$ cat config.mk
export PLATFORM = asap7
export DESIGN_NAME = alu_arbiter_flat
export DESIGN_NICKNAME = d
export VERILOG_FILES = /design/src/rtl/alu_arbiter_pkg.sv /design/src/rtl/alu_arbiter_if.sv /design/src/rtl/alu_arb_grant.sv /design/src/rtl/alu_arbiter.sv /design/src/flat_wrapper.sv
export SDC_FILE = /design/constraint.sdc
export NUM_CORES = 1
export LEC_CHECK = 0
export ABC_CLOCK_PERIOD_IN_PS = 250
export BUFFER_PORTS_ARGS = -buffer_cell BUFx2_ASAP7_75t_R
export CAP_MARGIN = 0
export CORE_ASPECT_RATIO = 0.6
export CORE_MARGIN = 1.2
export CORE_UTILIZATION = 35
export CORNER = BC
export CTS_BUF_LIST = BUFx4_ASAP7_75t_R
export CTS_CLUSTER_DIAMETER = 40
export DETAILED_ROUTE_END_ITERATION = 12
export PLACE_DENSITY = 0.63
export SETUP_SLACK_MARGIN = 2.0
export SLEW_MARGIN = 15
export SYNTH_ARGS = -nofsm -noshare
export SYNTH_HDL_FRONTEND = slang
export SYNTH_SLANG_ARGS = --single-unit
$ cat constraint.sdc
# times in ps, capacitances in fF
create_clock -name clock -period 250 [get_ports clock]
set_input_delay 12.5 -clock clock [delete_from_list [all_inputs] [get_ports clock]]
set_output_delay 12.5 -clock clock [all_outputs]
set_load 3 [all_outputs]
$ cat src/rtl/alu_arbiter_pkg.sv
// Shared definitions for the two-port ALU arbiter: opcodes, FSM encoding, default width.
// The optional starvation guard is enabled with ALU_ARB_STARVE_GUARD_EN.
package alu_pkg;

  localparam int DEF_DATA_WIDTH = 32;

  localparam logic [4:0] OP_ADD = 5'd0;
  localparam logic [4:0] OP_SUB = 5'd1;
  localparam logic [4:0] OP_AND = 5'd2;
  localparam logic [4:0] OP_OR  = 5'd3;
  localparam logic [4:0] OP_SLL = 5'd4;
  localparam logic [4:0] OP_SRA = 5'd5;

  typedef enum logic [1:0] {
    IDLE = 2'd0,
    EXEC = 2'd1,
    RESP = 2'd2
  } state_t;

endpackage

$ cat src/rtl/alu_arbiter_if.sv
// Requester and response channels of the ALU arbiter, with master (client) and slave (arbiter) views.
interface alu_arbiter_if;
  import alu_pkg::*;

  // valid/ready: a transfer happens on a rising edge where both are high; the sender
  // holds its payload while valid is high and not yet accepted, and ready may depend on valid.
  logic                      req_a_valid;
  logic                      req_a_ready;
  logic [4:0]                req_a_opcode;
  logic [DEF_DATA_WIDTH-1:0] req_a_operandA;
  logic [DEF_DATA_WIDTH-1:0] req_a_operandB;
  logic [4:0]                req_a_shamt;

  logic                      req_b_valid;
  logic                      req_b_ready;
  logic [4:0]                req_b_opcode;
  logic [DEF_DATA_WIDTH-1:0] req_b_operandA;
  logic [DEF_DATA_WIDTH-1:0] req_b_operandB;
  logic [4:0]                req_b_shamt;

  logic                      resp_valid;
  logic                      resp_ready;
  logic                      resp_id;
  logic [DEF_DATA_WIDTH-1:0] resp_result;

  modport master (
    output req_a_valid, req_a_opcode, req_a_operandA, req_a_operandB, req_a_shamt,
    output req_b_valid, req_b_opcode, req_b_operandA, req_b_operandB, req_b_shamt,
    output resp_ready,
    input  req_a_ready, req_b_ready, resp_valid, resp_id, resp_result
  );

  modport slave (
    input  req_a_valid, req_a_opcode, req_a_operandA, req_a_operandB, req_a_shamt,
    input  req_b_valid, req_b_opcode, req_b_operandA, req_b_operandB, req_b_shamt,
    input  resp_ready,
    output req_a_ready, req_b_ready, resp_valid, resp_id, resp_result
  );

endinterface

$ cat src/rtl/alu_arb_grant.sv
// Combinational A/B grant: round-robin or fixed priority, with a starvation force override.
module alu_arb_grant #(
  parameter int PRIO_MODE = 0
) (
  input  logic valid_a,
  input  logic valid_b,
  input  logic ptr_b,
  input  logic force_a,
  input  logic force_b,
  output logic grant_a,
  output logic grant_b
);

  always_comb begin
    grant_a = 1'b0;
    grant_b = 1'b0;
    if (valid_a && valid_b) begin
      // A forced requester beats the configured policy.
      if (force_a)             grant_a = 1'b1;
      else if (force_b)        grant_b = 1'b1;
      else if (PRIO_MODE == 1) grant_a = 1'b1;
      else if (ptr_b)          grant_b = 1'b1;
      else                     grant_a = 1'b1;
    end else begin
      grant_a = valid_a;
      grant_b = valid_b;
    end
  end

endmodule

$ cat src/rtl/alu_arbiter.sv
// Shares one combinational ALU between requesters A and B; one operation in flight.
// Define ALU_ARB_STARVE_GUARD_EN to add per-requester wait counters that force a grant at 7.
module alu_arbiter
  import alu_pkg::*;
#(
  parameter int DATA_WIDTH = DEF_DATA_WIDTH,
  parameter int PRIO_MODE  = 0,
  parameter int CNT_WIDTH  = 16
) (
  input  logic                  clock,
  input  logic                  reset,
  alu_arbiter_if.slave          bus,
  output logic [4:0]            alu_opcode,
  output logic [DATA_WIDTH-1:0] alu_operandA,
  output logic [DATA_WIDTH-1:0] alu_operandB,
  output logic [4:0]            alu_shamt,
  input  logic [DATA_WIDTH-1:0] alu_result,
  output logic [CNT_WIDTH-1:0]  ops_done,
  output state_t                state_dbg
);

  state_t state;
  logic   ptr_b;
  logic   grant_a, grant_b;
  logic   force_a, force_b;
  logic   ready_a, ready_b;

  alu_arb_grant #(.PRIO_MODE(PRIO_MODE)) u_grant (
    .valid_a (bus.req_a_valid),
    .valid_b (bus.req_b_valid),
    .ptr_b   (ptr_b),
    .force_a (force_a),
    .force_b (force_b),
    .grant_a (grant_a),
    .grant_b (grant_b)
  );

  assign ready_a         = (state == IDLE) && grant_a;
  assign ready_b         = (state == IDLE) && grant_b;
  assign bus.req_a_ready = ready_a;
  assign bus.req_b_ready = ready_b;
  assign state_dbg       = state;

`ifdef ALU_ARB_STARVE_GUARD_EN
  logic [2:0] wait_a, wait_b;

  always_ff @(posedge clock) begin
    if (reset) begin
      wait_a <= 3'd0;
      wait_b <= 3'd0;
    end else if (state == IDLE) begin
      if (ready_a)                              wait_a <= 3'd0;
      else if (bus.req_a_valid && wait_a != 3'd7) wait_a <= wait_a + 3'd1;
      if (ready_b)                              wait_b <= 3'd0;
      else if (bus.req_b_valid && wait_b != 3'd7) wait_b <= wait_b + 3'd1;
    end
  end

  assign force_a = (wait_a == 3'd7);
  assign force_b = (wait_b == 3'd7);
`else
  assign force_a = 1'b0;
  assign force_b = 1'b0;
`endif

  always_ff @(posedge clock) begin
    if (reset) begin
      state           <= IDLE;
      ptr_b           <= 1'b0;
      alu_opcode      <= '0;
      alu_operandA    <= '0;
      alu_operandB    <= '0;
      alu_shamt       <= '0;
      bus.resp_valid  <= 1'b0;
      bus.resp_id     <= 1'b0;
      bus.resp_result <= '0;
      ops_done        <= '0;
    end else begin
      case (state)
        IDLE: begin
          // ALU registers only load on a grant, so they hold quietly between operations.
          if (ready_a) begin
            alu_opcode   <= bus.req_a_opcode;
            alu_operandA <= bus.req_a_operandA;
            alu_operandB <= bus.req_a_operandB;
            alu_shamt    <= bus.req_a_shamt;
            bus.resp_id  <= 1'b0;
            state        <= EXEC;
          end else if (ready_b) begin
            alu_opcode   <= bus.req_b_opcode;
            alu_operandA <= bus.req_b_operandA;
            alu_operandB <= bus.req_b_operandB;
            alu_shamt    <= bus.req_b_shamt;
            bus.resp_id  <= 1'b1;
            state        <= EXEC;
          end
        end
        EXEC: begin
          bus.resp_result <= alu_result;
          bus.resp_valid  <= 1'b1;
          state           <= RESP;
        end
        RESP: begin
          if (bus.resp_ready) begin
            bus.resp_valid <= 1'b0;
            ops_done       <= ops_done + 1'b1;
            if (PRIO_MODE == 0) ptr_b <= ~bus.resp_id;
            state          <= IDLE;
          end
        end
        default: state <= IDLE;
      endcase
    end
  end

endmodule
$ cat src/flat_wrapper.sv
// flat-port wrapper written by rule: the top's interface ports become plain ports
module alu_arbiter_flat import alu_pkg::*;
#(
  parameter int DATA_WIDTH = DEF_DATA_WIDTH,
  parameter int PRIO_MODE  = 0,
  parameter int CNT_WIDTH  = 16
)
  (clock, reset, alu_opcode, alu_operandA, alu_operandB, alu_shamt, alu_result, ops_done, state_dbg, bus_req_a_valid, bus_req_a_opcode, bus_req_a_operandA, bus_req_a_operandB, bus_req_a_shamt, bus_req_b_valid, bus_req_b_opcode, bus_req_b_operandA, bus_req_b_operandB, bus_req_b_shamt, bus_resp_ready, bus_req_a_ready, bus_req_b_ready, bus_resp_valid, bus_resp_id, bus_resp_result);
  alu_arbiter_if bus_i ();
  input  logic clock;
  input  logic reset;
  output logic [4:0] alu_opcode;
  output logic [DATA_WIDTH-1:0] alu_operandA;
  output logic [DATA_WIDTH-1:0] alu_operandB;
  output logic [4:0] alu_shamt;
  input  logic [DATA_WIDTH-1:0] alu_result;
  output logic [CNT_WIDTH-1:0] ops_done;
  output state_t state_dbg;
  input wire logic [$bits(bus_i.req_a_valid)-1:0] bus_req_a_valid;
  input wire logic [$bits(bus_i.req_a_opcode)-1:0] bus_req_a_opcode;
  input wire logic [$bits(bus_i.req_a_operandA)-1:0] bus_req_a_operandA;
  input wire logic [$bits(bus_i.req_a_operandB)-1:0] bus_req_a_operandB;
  input wire logic [$bits(bus_i.req_a_shamt)-1:0] bus_req_a_shamt;
  input wire logic [$bits(bus_i.req_b_valid)-1:0] bus_req_b_valid;
  input wire logic [$bits(bus_i.req_b_opcode)-1:0] bus_req_b_opcode;
  input wire logic [$bits(bus_i.req_b_operandA)-1:0] bus_req_b_operandA;
  input wire logic [$bits(bus_i.req_b_operandB)-1:0] bus_req_b_operandB;
  input wire logic [$bits(bus_i.req_b_shamt)-1:0] bus_req_b_shamt;
  input wire logic [$bits(bus_i.resp_ready)-1:0] bus_resp_ready;
  output wire logic [$bits(bus_i.req_a_ready)-1:0] bus_req_a_ready;
  output wire logic [$bits(bus_i.req_b_ready)-1:0] bus_req_b_ready;
  output wire logic [$bits(bus_i.resp_valid)-1:0] bus_resp_valid;
  output wire logic [$bits(bus_i.resp_id)-1:0] bus_resp_id;
  output wire logic [$bits(bus_i.resp_result)-1:0] bus_resp_result;
  assign bus_i.req_a_valid = bus_req_a_valid;
  assign bus_i.req_a_opcode = bus_req_a_opcode;
  assign bus_i.req_a_operandA = bus_req_a_operandA;
  assign bus_i.req_a_operandB = bus_req_a_operandB;
  assign bus_i.req_a_shamt = bus_req_a_shamt;
  assign bus_i.req_b_valid = bus_req_b_valid;
  assign bus_i.req_b_opcode = bus_req_b_opcode;
  assign bus_i.req_b_operandA = bus_req_b_operandA;
  assign bus_i.req_b_operandB = bus_req_b_operandB;
  assign bus_i.req_b_shamt = bus_req_b_shamt;
  assign bus_i.resp_ready = bus_resp_ready;
  assign bus_req_a_ready = bus_i.req_a_ready;
  assign bus_req_b_ready = bus_i.req_b_ready;
  assign bus_resp_valid = bus_i.resp_valid;
  assign bus_resp_id = bus_i.resp_id;
  assign bus_resp_result = bus_i.resp_result;
  alu_arbiter #(.DATA_WIDTH(DATA_WIDTH), .PRIO_MODE(PRIO_MODE), .CNT_WIDTH(CNT_WIDTH)) u_core (.clock(clock), .reset(reset), .bus(bus_i), .alu_opcode(alu_opcode), .alu_operandA(alu_operandA), .alu_operandB(alu_operandB), .alu_shamt(alu_shamt), .alu_result(alu_result), .ops_done(ops_done), .state_dbg(state_dbg));
endmodule
* Word level (Yosys, flattened, before mapping)
Cells that the tools add are included.
** Word-level totals
- Register bits :: 127
- Output and inout bits :: 128
- Logic and storage cells :: 46
** Cells by class
- Add/sub/neg operators :: 1
- Equal/unequal tests :: 4
- Multiplexer cells :: 20
- Bitwise gates (word level) :: 1
- Reduce and logical (&&, ||, !) cells :: 10
** Operator list (number)
- $mux 32 :: 4
- $mux 5 :: 4
- $add 16x1->16 const B :: 1
- $reduce_and 2->1 :: 4
- $mux 1 :: 7
- $mux 2 :: 3
- $pmux 2 s3 :: 1
- $reduce_bool 2->1 :: 2
- $logic_and 1x1->1 :: 3
- $ne 3x3->1 const B :: 1
- $eq 2x1->1 const B :: 1
- $eq 2x2->1 const B :: 1
- $logic_not 2->1 :: 1
- $ne 2x2->1 const B :: 1
- $pmux 1 s2 :: 1
- $not 1->1 :: 1

* Depth between registers and ports, before layout
Gate-level depths: netlist (run 1).
- Word-level depth :: 6
- Gate-level depth with buffers :: 8
- Depth with buffers taken out :: 5

* Modules after synthesis
Synthesis (run 1) repeated with hierarchy kept, for this count alone.
** Second synthesis, totals
- Cells, all modules :: 744
- Area, all modules :: 87.086 µm²
** By module, submodules not included
- alu_arbiter :: instances 1, cells an instance 739, area an instance 86.664 µm², sequential area each 37.033 µm²
- alu_arb_grant :: instances 1, cells an instance 5, area an instance 0.423 µm², sequential area each 0.000 µm²

* Worst setup path after synthesis (run 1)
OpenSTA, ideal clock, no wires.
- Path kind :: flip-flop to flip-flop
- From :: register u_core.ops_done[0]
- To :: register u_core.ops_done[13]
- Library setup time :: 15.2 ps
- Data arrival time :: 180.3 ps
- Setup slack :: 54.5 ps
- Stages on the path, launching flop included :: 8
- Buffers on the path :: 2
- Clock period less this slack :: 195.5 ps
- Cell sequence :: DFFHQNx1 > OR3x1 > OR4x1 > BUFx6f > OR4x1 > BUFx6f > OAI21x1 > AND3x2
** On the way
- Longest elaborated chain between the ends :: 1
** Ends and longest elaborated chain
- start: declaration :: RTL line alu_arbiter.sv:18 : output logic [CNT_WIDTH-1:0] ops_done,
- start signal: assignment :: RTL line alu_arbiter.sv:106 : ops_done <= ops_done + 1'b1;
- $add 16x1->16 :: RTL line alu_arbiter.sv:106
Every way passes these cells.
A chain may end at the register's enable or synchronous reset.

* Worst setup path in the final report (run 1)
- From :: register u_core.state[0] (netlist: u_core.state_dbg[0])
- To :: register u_core.alu_operandB[2]
** On the way
- Longest elaborated chain between the ends :: 4
- Elaborated cells between the ends (all ways) :: 6
- Those cells by class :: mux (1); reduce/logical (5)
** Ends and longest elaborated chain
- start: declaration :: RTL line alu_arbiter.sv:22 : state_t state;
- start signal: assignment :: RTL line alu_arbiter.sv:68 : state <= IDLE;
- start signal: assignment :: RTL line alu_arbiter.sv:88 : state <= EXEC;
- start signal: assignment :: RTL line alu_arbiter.sv:95 : state <= EXEC;
- $logic_not 2->1 (*) :: RTL line alu_arbiter.sv:38, alu_arbiter.sv:39, alu_arbiter.sv:79
- $logic_and 1x1->1 (on tied branches) :: RTL line alu_arbiter.sv:38, alu_arbiter.sv:39
- $reduce_bool 2->1 (no source line)
- $reduce_and 2->1 (no source line)
- end signal: assignment :: RTL line alu_arbiter.sv:85 : alu_operandB <= bus.req_a_operandB;
- end signal: assignment :: RTL line alu_arbiter.sv:92 : alu_operandB <= bus.req_b_operandB;
- end: declaration :: RTL line alu_arbiter.sv:15 : output logic [DATA_WIDTH-1:0] alu_operandB,
Mark *: on every way between the ends. The rest lies on a longest branch, timed or not.

==> flow_summary_export.csv, run 1 <==
group,metric,value,unit
run_status,outcome,"finished clean",
drt,wl_m2,1.07,mm
timing,hold_viol_final,0,
drt,ant_nets,0,
power,p_leak,83.2,nW
clock_tree,cts.clk_slew.worst_paths,16,ps
setup_path,crit_required,299,ps
layout,final_cell_area,148,um^2
layout,n_antenna_cell,0,
timing,slew_violations,0,
synthesis,yosys_register_bits,127,
drt,drtIter0Drc,195,
clock_tree,cts_sinks,127,
synthesis,avgSynthCellArea,0.124,um^2
layout,nets,1625,
power,p_switching,0.000736,W
timing,timing.final.crit_share,95.4,%
synthesis,synth_compound_area_share,32.0,%
floorplan,ios,313,
setup_path,arrival,287,ps
clock_tree,cts_tree,"done",
power,switching_share,31.9,%
clock_tree,h-tree-depth,4,
synthesis,synth_comb_area_leader,"compound AO/OA/AOI/OAI gates",
synthesis,yosys_warnings,1,
place,port_buffers,312,
timing,rsz0062_at_grt,"false",
timing,worst_slack,11.6,ps
synthesis,postSynthCellCount,744,
drt,m3_length,1.27,mm
timing,fin_skew,4.07,ps
layout,fill_cells,1245,
floorplan,num_rows,46,
power,irDropWorstVdd,5.99,mV
timing,min_period,238,ps
layout,layout_commonest_cell,"BUFx2",
synthesis,synth_nets,929,
global_routing,grt.overflow.total,0,
power,p_seq_share,40.5,%
timing,hold-worst-slack,6.47,ps
drt,wl_m4,366,um
place,dp_hpwl,1.80,mm
drt,drt_pass1_iterations,3,
synthesis,synthAdderAreaFrac,0,%
layout,area_delta_synth_final,59.7,%
global_routing,grt_pass1_wl,4.11,mm
setup_path,path_max_fanout,18,
layout,final_util,57.0,%
power,internal_power,0.00157,W
synthesis,synthXorXnorAreaFrac,1.40,%
min_path,hp-class,"input port to flop",
drt,dr_total_vias,9486,
drt,routed_wirelength,2.88,mm
setup_path,critical_path_class,"flop to flop",
synthesis,synth_top_area_share,40.0,%
place,pre_cts_slack,33.3,ps
layout,layout-drive-gt1-share,62.3,%
place,placed_cell_area,115,um^2
global_routing,grt_start_max_net_pins,77,
power,p_clk_share,21.7,%
timing,tightestPinTransition,186,ps
setup_path,crit_path_end_kind,"flop",
global_routing,grt_pass1_vias,8256,
floorplan,initial_core_util,35.7,%
synthesis,synth-simple-area-share,11.6,%
timing,fin_tns_setup,0,ps
floorplan,fp.coreArea,260,um^2
synthesis,ys_seq_area_share,40.0,%
floorplan,die-area,351,um^2
synthesis,synth_cell_types,25,
drt,wire_per_inst,1.86,um
drt,drc_errors,0,
clock_tree,cts_resized,0,
layout,final_cell_mix,"BUFx2 (712), INVx1 (202), DFFHQNx1 (127)",
clock_tree,clock-root-buffer,"BUFx4",
floorplan,die_w,23.4,um
floorplan,die_height,15.0,um
setup_path,start_kind,"flop",
synthesis,syn_area,92.5,um^2
clock_tree,clockBufferDepth,2,
power,power_density,15600,nW/um^2
timing,setup_violations,0,
timing,fmax,4190,MHz
global_routing,track_usage,9.03,%
clock_tree,numCtsBuffers,17,
clock_tree,worstSkewPairLatency,56,ps
power,share_comb_of_total_power,37.8,%
run,max_cap_violations,0,
drt,vias_per_cell,6.14,
synthesis,yosys.area.top_type,"DFFHQNx1",
timing,worst_slew_margin_rel,42.0,%
place,gp_congestion,0.540,
synthesis,synthTopCellsByArea,"DFFHQNx1 (40%), AOI211x1 (14%), OA211x2 (14%), INVx1 (9.5%), NAND2x1 (7.7%)",
## worst max-delay path, stage by stage (launching register included)
cell	delay [ps]
DFFHQNx1	42
AND2x2	22
OA211x2	27
BUFx3	22
BUFx3	30
NAND2x1	9
OA211x2	28
BUFx2	15
AOI211x1	10
BUFx2	19
## per-layer routing
layer  part of all wire (%)  GRT usage [%]
M2                       37           20.2
M3                       44           15.3
M4                       13           5.24
M5                      5.9           3.83
M6                        0              0
M7                        0              0
## cells in the mapped netlist
cell and instances:
OR5x1 1, XNOR2x1 1, BUFx3 7, AO21x1 32
BUFx6f 6, INVx2 1, OA211x2 109, AND2x2 10
OA21x2 2, AOI21x1 2, BUFx2 46, NOR2x1 1
BUFx4f 1, XNOR2x2 7, AND3x2 2, OAI21x1 6
NAND2x1 81, INVx1 202, OR4x1 7, AOI211x1 74
AND3x1 6, DFFHQNx1 127, OR2x2 4, OR3x1 8
OR3x2 1
## flip-flops by register name, indices dropped and copies added (netlist names)
register / flops
u_core.bus.resp_result: 32
u_core.ops_done: 16
u_core.alu_operandB: 32
u_core.alu_operandA: 32
u_core.bus.resp_valid: 1
u_core.alu_shamt: 5
u_core.state_dbg: 2
u_core.ptr_b: 1
u_core.bus.resp_id: 1
u_core.alu_opcode: 5
## cell families after synthesis
kind of cell / Yosys count
AO/OA/AOI/OAI: 225
XOR/XNOR: 8
buffers and inverters: 263
flip-flops: 127
AND/OR/NAND/NOR: 121
## per-stage QoR
| step | cells | total power [W] |
|---|---|---|
| 2_1_floorplan | 744 | 0.00139 |
| 3_3_place_gp | 1110 | 0.00160 |
| 3_5_place_dp | 1110 | 0.00160 |
| 4_1_cts | 1374 | 0.00220 |
| 5_1_grt | 1544 | 0.00238 |
| 6_report | 1544 | 0.00230 |
## power by group through the flow
stage                     Sequential (W)  Combinational (W)  Clock [W]
after global routing            0.000937           0.000907   0.000533
after detailed placement        0.000957           0.000639          0
final                           0.000933           0.000870   0.000501
after floorplan                 0.000952           0.000442          0
after CTS                       0.000933           0.000763   0.000507
after global placement          0.000958           0.000638          0
## worst paths after layout
path | start | end | slack [ps] | cells past startpoint
worst max-delay path | u_core.state_dbg[0] | u_core.alu_operandB[2] | 12 | 9
worst min register to register | u_core.alu_operandA[14] | u_core.alu_operandA[14] | 41 | 1
worst max register to register | u_core.state_dbg[0] | u_core.alu_operandB[2] | 12 | 9
worst min-delay path | bus_req_a_valid | u_core.bus.resp_id | 6 | 5
## area by class of cell
cell class | count | area [um^2] | share of cell area [%]
inverters | 203 | 8.89 | 6.02
clock buffers | 21 | 2.14 | 1.45
multi-input cells | 354 | 41.7 | 28.2
repair buffers | 737 | 54.8 | 37.1
clock inverters | 10 | 0.627 | 0.424
flip-flops and latches | 127 | 37.0 | 25.1
well taps | 92 | 2.68 | 1.81
## repair_timing
| item | in CTS | in global routing |
|---|---|---|
| setup buffers | 2 | 0 |
| endpoints found under the hold margin | 108 | 48 |
| hold buffers | 231 | 169 |
| endpoints found under the setup margin | 1 | 0 |
Note: power is estimated with default switching activity, not from simulation.
==> run 2: changes to the inputs <==
--- a/config.mk
+++ b/config.mk
@@ -9,15 +9,17 @@
 export BUFFER_PORTS_ARGS = -buffer_cell BUFx2_ASAP7_75t_R
 export CAP_MARGIN = 0
 export CORE_ASPECT_RATIO = 0.6
-export CORE_MARGIN = 1.2
+export CORE_MARGIN = 2
 export CORE_UTILIZATION = 35
 export CORNER = BC
 export CTS_BUF_LIST = BUFx4_ASAP7_75t_R
 export CTS_CLUSTER_DIAMETER = 40
 export DETAILED_ROUTE_END_ITERATION = 12
-export PLACE_DENSITY = 0.63
+export PLACE_DENSITY = 0.64
 export SETUP_SLACK_MARGIN = 2.0
 export SLEW_MARGIN = 15
 export SYNTH_ARGS = -nofsm -noshare
 export SYNTH_HDL_FRONTEND = slang
+export SYNTH_HIERARCHICAL = 1
+export SYNTH_MINIMUM_KEEP_SIZE = 0
 export SYNTH_SLANG_ARGS = --single-unit
==> flow_summary_export.csv, run 2 <==
group,metric,value,unit
run_status,outcome,"finished clean",
floorplan,die-area,395,um^2
layout,layout-drive-gt1-share,64.9,%
synthesis,synth.most_common_cell,"INVx1",
setup_path,cp_cell_sequence,"INVx1 > OA21x2 > AOI21x1 > INVx1 > OR3x2 > BUFx6f > OA211x2 > INVx1 > OA211x2 > BUFx2",
setup_path,slowest_delay,47,ps
floorplan,ios,313,
synthesis,yosys_register_bits,127,
setup_path,worst-path-buf-inv,5,
synthesis,ys_seq_area_share,42.5,%
timing,fin_skew,2.99,ps
drt,wl_m2,1.12,mm
drt,drtIter0Drc,222,
layout,top_regs,"u_core/alu_operandA (32), u_core/alu_operandB (32), u_core/bus.resp_result (32)",
synthesis,synthTopCellsByArea,"DFFHQNx1 (43%), OA211x2 (25%), INVx1 (10%), NAND2x1 (8.3%), BUFx2 (4.9%)",
synthesis,synthAdderAreaFrac,0,%
layout,n_antenna_cell,0,
setup_path,critical_path_class,"flop to flop",
clock_tree,numCtsBuffers,17,
drt,drt_pass1_iterations,4,
global_routing,grt.overflow.total,0,
layout,layout_commonest_cell,"BUFx2",
clock_tree,h-tree-depth,4,
timing,min_period,250,ps
floorplan,num_rows,44,
layout,area_delta_synth_final,57.7,%
setup_path,path_max_fanout,46,
timing,tightestPinTransition,93.2,ps
timing,fin_tns_setup,0,ps
clock_tree,cts_tree,"done",
floorplan,fp.coreArea,241,um^2
synthesis,async_reset_ff_share,0,%
clock_tree,cts.clk_slew.worst_paths,16,ps
drt,ant_nets,0,
synthesis,synth_comb_area_leader,"compound AO/OA/AOI/OAI gates",
drt,wire_per_inst,2.06,um
synthesis,synth_ff_type,"DFFHQNx1",
synthesis,yosys.area.top_type,"DFFHQNx1",
layout,fill_cells,1294,
synthesis,synth_compound_area_share,29.5,%
synthesis,syn_area,87.1,um^2
place,port_buffers,312,
place,gp_congestion,0.554,
floorplan,die_w,24.4,um
setup_path,crit_top_cell,"INVx1",
synthesis,synth-simple-area-share,11.9,%
drt,drc_errors,0,
global_routing,grt_pass1_vias,7961,
timing,worst_slew_margin_rel,70.9,%
clock_tree,clockBufferDepth,2,
floorplan,initial_core_util,36.1,%
drt,m3_length,1.19,mm
setup_path,arrival,298,ps
timing,timing.final.crit_share,99.8,%
drt,dr_total_vias,8902,
global_routing,track_usage,8.70,%
run,max_cap_violations,0,
setup_path,critical-path-top-delay-family,"compound AO/OA/AOI/OAI gates",
min_path,hp-class,"input port to flop",
synthesis,synth_top_area_share,42.5,%
setup_path,start_kind,"flop",
timing,hold_viol_final,0,
synthesis,yosys_warnings,34,
timing,setup_violations,0,
floorplan,die_height,16.2,um
clock_tree,clock-root-buffer,"BUFx4",
synthesis,ys_top_cells_by_count,"INVx1 (206), OA211x2 (183), DFFHQNx1 (127), NAND2x1 (83), BUFx2 (59)",
synthesis,avgSynthCellArea,0.117,um^2
global_routing,grt_pass1_wl,4.32,mm
drt,routed_wirelength,3.01,mm
power,p_leak,82.5,nW
layout,nets,1549,
synthesis,postSynthCellCount,744,
clock_tree,cts_sinks,127,
synthesis,synth_cell_types,21,
setup_path,crit_path_end_kind,"flop",
power,power_density,16400,nW/um^2
timing,fmax,4010,MHz
setup_path,cpMaxStageDelayCell,"OA211x2",
clock_tree,worstSkewPairLatency,55,ps
global_routing,grt_start_max_net_pins,47,
drt,wl_m4,476,um
timing,rsz0062_at_grt,"false",
timing,hold-worst-slack,7.14,ps
layout,final_cell_mix,"BUFx2 (636), INVx1 (205), OA211x2 (183)",
drt,vias_per_cell,6.08,
place,dp_hpwl,2.17,mm
timing,slew_violations,0,
setup_path,crit_required,299,ps
power,irDropWorstVdd,5.32,mV
synthesis,synthXorXnorAreaFrac,0.552,%
==> run 2: cell count changes after synthesis, sizes merged, moves of 3 or more <==
cell    delta
AOI211    -74
XNOR2      -5
OR4        -3
OA211     +74
AND3       +4
AND2       -7
INV        +4
==> run 2: cell families after synthesis <==
| group | count (synthesis) |
|---|---|
| other cells | 1 |
| simple gates | 117 |
| flops | 127 |
| compound gates | 229 |
| buf+inv | 267 |
| xor+xnor | 3 |
==> run 2: path summary, 6_finish.rpt <==
kind                          from                 endpoint  depth (start not counted)  slack [ps]
max reg2reg           u_core/ptr_b  u_core/alu_operandA[12]                         10         0.4
min reg2reg    u_core/ops_done[13]      u_core/ops_done[13]                          1          41
min          bus_req_b_operandA[8]   u_core/alu_operandA[8]                          5           7
max                   u_core/ptr_b  u_core/alu_operandA[12]                         10         0.4
==> run 2: worst reg2reg max path, delay by kind of cell (launching register included) <==
kind                   cells  stage delay, ps
and+or+nand+nor            1              32
buffers and inverters      5              54
DFF                        1              40
AOI/OAI and AO/OA          4             117
==> run 2: final cells by class <==
type / instances / area, um^2 / share of cell area (%)
Timing Repair Buffer: 660 / 49.0 / 35.7
Tie cell: 2 / 0.0875 / 0.0637
Tap cell: 88 / 2.57 / 1.87
Inverter: 207 / 9.08 / 6.61
Clock inverter: 12 / 0.889 / 0.647
Clock buffer: 20 / 2.04 / 1.49
Multi-Input combinational cell: 349 / 36.7 / 26.7
Sequential cell: 127 / 37.0 / 27.0
==> run 2: report_power, final <==
part | switching [W] | total (W) | internal, W
sequential | 0.0000376 | 0.000916 | 0.000878
clock | 0.000310 | 0.000523 | 0.000213
combinational | 0.000353 | 0.000812 | 0.000458
==> run 2: what timing repair did <==
item | in CTS | in global routing
setup buffers | 0 | 1
setup endpoints to repair | 0 | 6
hold buffers | 229 | 95
hold endpoints to repair | 108 | 32
resized for setup | 0 | 2
==> run 2: per-stage QoR <==
step	setup slack, ps	utilization [%]	instance area [um^2]	total power (W)	std cells
6_report	0.391	57.0	137	0.00225	1465
5_1_grt	2.16	57.0	137	0.00232	1465
3_3_place_gp	29.7	45.9	111	0.00160	1108
3_5_place_dp	27.1	45.9	111	0.00160	1108
4_1_cts	3.12	54.0	130	0.00221	1369
2_1_floorplan	13.4	-	87.1	0.00140	745
==> run 2: routing by layer <==
| layer | track usage, % | part of all wire [%] | up-vias |
|---|---|---|---|
| M6 | 0 | 0 | 0 |
| M4 | 6.62 | 16 | 185 |
| M3 | 14.2 | 40 | 609 |
| M2 | 18.5 | 37 | 4446 |
| M7 | 0 | 0 | - |
| M5 | 3.97 | 7.3 | 0 |
| M1 | - | - | 3662 |
==> run 3: changes to the inputs <==
--- a/config.mk
+++ b/config.mk
@@ -7,7 +7,6 @@
 export LEC_CHECK = 0
 export ABC_CLOCK_PERIOD_IN_PS = 250
 export BUFFER_PORTS_ARGS = -buffer_cell BUFx2_ASAP7_75t_R
-export CAP_MARGIN = 0
 export CORE_ASPECT_RATIO = 0.6
 export CORE_MARGIN = 2
 export CORE_UTILIZATION = 35
@@ -16,7 +15,7 @@
 export CTS_CLUSTER_DIAMETER = 40
 export DETAILED_ROUTE_END_ITERATION = 12
 export PLACE_DENSITY = 0.64
-export SETUP_SLACK_MARGIN = 2.0
+export SETUP_SLACK_MARGIN = 20.0
 export SLEW_MARGIN = 15
 export SYNTH_ARGS = -nofsm -noshare
 export SYNTH_HDL_FRONTEND = slang
==> flow_summary_export.csv, run 3 (synthesis gave the netlist of run 2 again) <==
group,metric,value,unit
timing,tightestPinTransition,108,ps
setup_path,slowest_delay,40,ps
setup_path,cp_cell_sequence,"INVx1 > OA21x2 > AOI21x1 > INVx1 > OR3x2 > BUFx12f > BUFx12f > OA211x2 > INVx1 > OA211x2 > BUFx2",
timing,rsz0062_at_grt,"true",
floorplan,die_height,16.2,um
timing,setup_violations,0,
layout,layout_commonest_cell,"BUFx2",
setup_path,start_kind,"flop",
timing,fmax,4450,MHz
run_status,outcome,"finished clean",
setup_path,path_max_fanout,6,
layout,layout-drive-gt1-share,65.1,%
timing,hold_viol_final,0,
timing,fin_tns_setup,0,ps
setup_path,critical_path_class,"flop to flop",
clock_tree,clock-root-buffer,"BUFx4",
drt,routed_wirelength,3.07,mm
place,gp_congestion,0.566,
setup_path,reg2reg_slack,25,ps
setup_path,crit_top_cell,"INVx1",
layout,n_antenna_cell,0,
setup_path,crit_path_end_kind,"flop",
drt,drc_errors,0,
clock_tree,worstSkewPairLatency,55,ps
drt,wire_per_inst,2.08,um
floorplan,fp.coreArea,241,um^2
power,power_density,16100,nW/um^2
power,irDropWorstVdd,4.40,mV
timing,fin_skew,2.79,ps
floorplan,num_rows,44,
drt,drt_pass1_iterations,4,
floorplan,initial_core_util,36.1,%
floorplan,die_w,24.4,um
power,p_leak,84.3,nW
drt,dr_total_vias,9079,
layout,nets,1556,
setup_path,crit_start,"u_core/ptr_b",
power,p_total,0.00224,W
global_routing,track_usage,8.48,%
global_routing,grt_start_max_net_pins,55,
min_path,hp-class,"input port to flop",
run,max_cap_violations,0,
timing,slew_violations,0,
global_routing,grt_pass1_vias,7952,
place,port_buffers,312,
global_routing,grt.overflow.total,0,
layout,top_regs,"u_core/alu_operandA (32), u_core/alu_operandB (32), u_core/bus.resp_result (32)",
layout,fill_cells,1200,
timing,min_period,225,ps
setup_path,arrival,273,ps
drt,ant_nets,0,
clock_tree,cts.clk_slew.worst_paths,16,ps
floorplan,ios,313,
setup_path,cpMaxStageDelayCell,"DFFHQNx1",
drt,vias_per_cell,6.17,
clock_tree,numCtsBuffers,17,
setup_path,timing.rr.start,"u_core/ptr_b",
setup_path,crit_required,298,ps
timing,worst_slew_margin_rel,66.2,%
timing,timing.final.crit_share,89.9,%
clock_tree,h-tree-depth,4,
min_path,hp-start,"bus_req_b_operandB[24]",
drt,drtIter0Drc,280,
clock_tree,cts_tree,"done",
clock_tree,cts_sinks,127,
layout,final_util,57.7,%
layout,register_area,37.0,um^2
layout,multi_input_area,36.7,um^2
floorplan,die-area,395,um^2
place,dp_hpwl,2.03,mm
layout,area_delta_synth_final,59.7,%
clock_tree,clockBufferDepth,2,
layout,final_cell_mix,"BUFx2 (628), INVx1 (204), OA211x2 (183)",
global_routing,grt_pass1_wl,4.23,mm
==> run 3: layer usage <==
| metal | global-route usage (%) | up-vias | wire, um |
|---|---|---|---|
| M1 | - | 3675 | - |
| M2 | 17.5 | 4518 | 1090 |
| M3 | 14.2 | 675 | 1260 |
| M4 | 6.22 | 209 | 462 |
| M5 | 4.24 | 2 | 245 |
| M6 | 0 | 0 | 0 |
| M7 | 0 | - | 0 |
==> run 3: layout make-up <==
| cell class | count | area share (%) |
|---|---|---|
| multi-input cells | 349 | 26.4 |
| clock inverters | 10 | 0.461 |
| clock buffers | 21 | 1.54 |
| well taps | 88 | 1.85 |
| repair buffers | 667 | 36.5 |
| inverters | 207 | 6.57 |
| flip-flops and latches | 127 | 26.6 |
| tie cells | 2 | 0.0629 |
==> run 3: path summary, 6_finish.rpt <==
check | to | cells after the start
worst min register to register | u_core/ops_done[13] | 1
worst min-delay path | u_core/alu_operandB[24] | 5
worst max register to register | u_core/alu_operandA[12] | 11
worst max-delay path | u_core/alu_operandA[12] | 11
==> run 3: power by group <==
part	leakage (nW)	switching, W	total, W	internal, W
clock	1.99	0.000291	0.000504	0.000213
sequential	20.6	0.0000380	0.000917	0.000879
combinational	61.8	0.000354	0.000818	0.000464
total	84.3	0.000683	0.00224	0.00156
==> run 3: metrics by stage <==
stage / hold WS [ps] / setup slack [ps] / instances / instance area [um^2]
floorplan: 7.23 / 19.3 / 745 / 87.2
global placement: 24.7 / 24.1 / 1103 / 110
detailed placement: 24.7 / 21.7 / 1103 / 110
CTS: -26.8 / 20.1 / 1366 / 130
global route: 0.482 / 14.6 / 1471 / 139
finish: 6.00 / 25.3 / 1471 / 139
==> run 3: worst max-delay path: cells and delay by family (launching register included) <==
family	cells	cell delay, ps
AOI/OAI and AO/OA	4	72
buffers and inverters	6	66
and+or+nand+nor	1	35
DFF	1	40
==> run 3: what timing repair did <==
action | in CTS | in global routing
resized for setup | 8 | 25
pin swaps | 1 | 23
setup buffers | 3 | 4
hold buffers | 228 | 97
endpoints found under the setup margin | 2 | 63
endpoints found under the hold margin | 108 | 53
cloned | 1 | 4
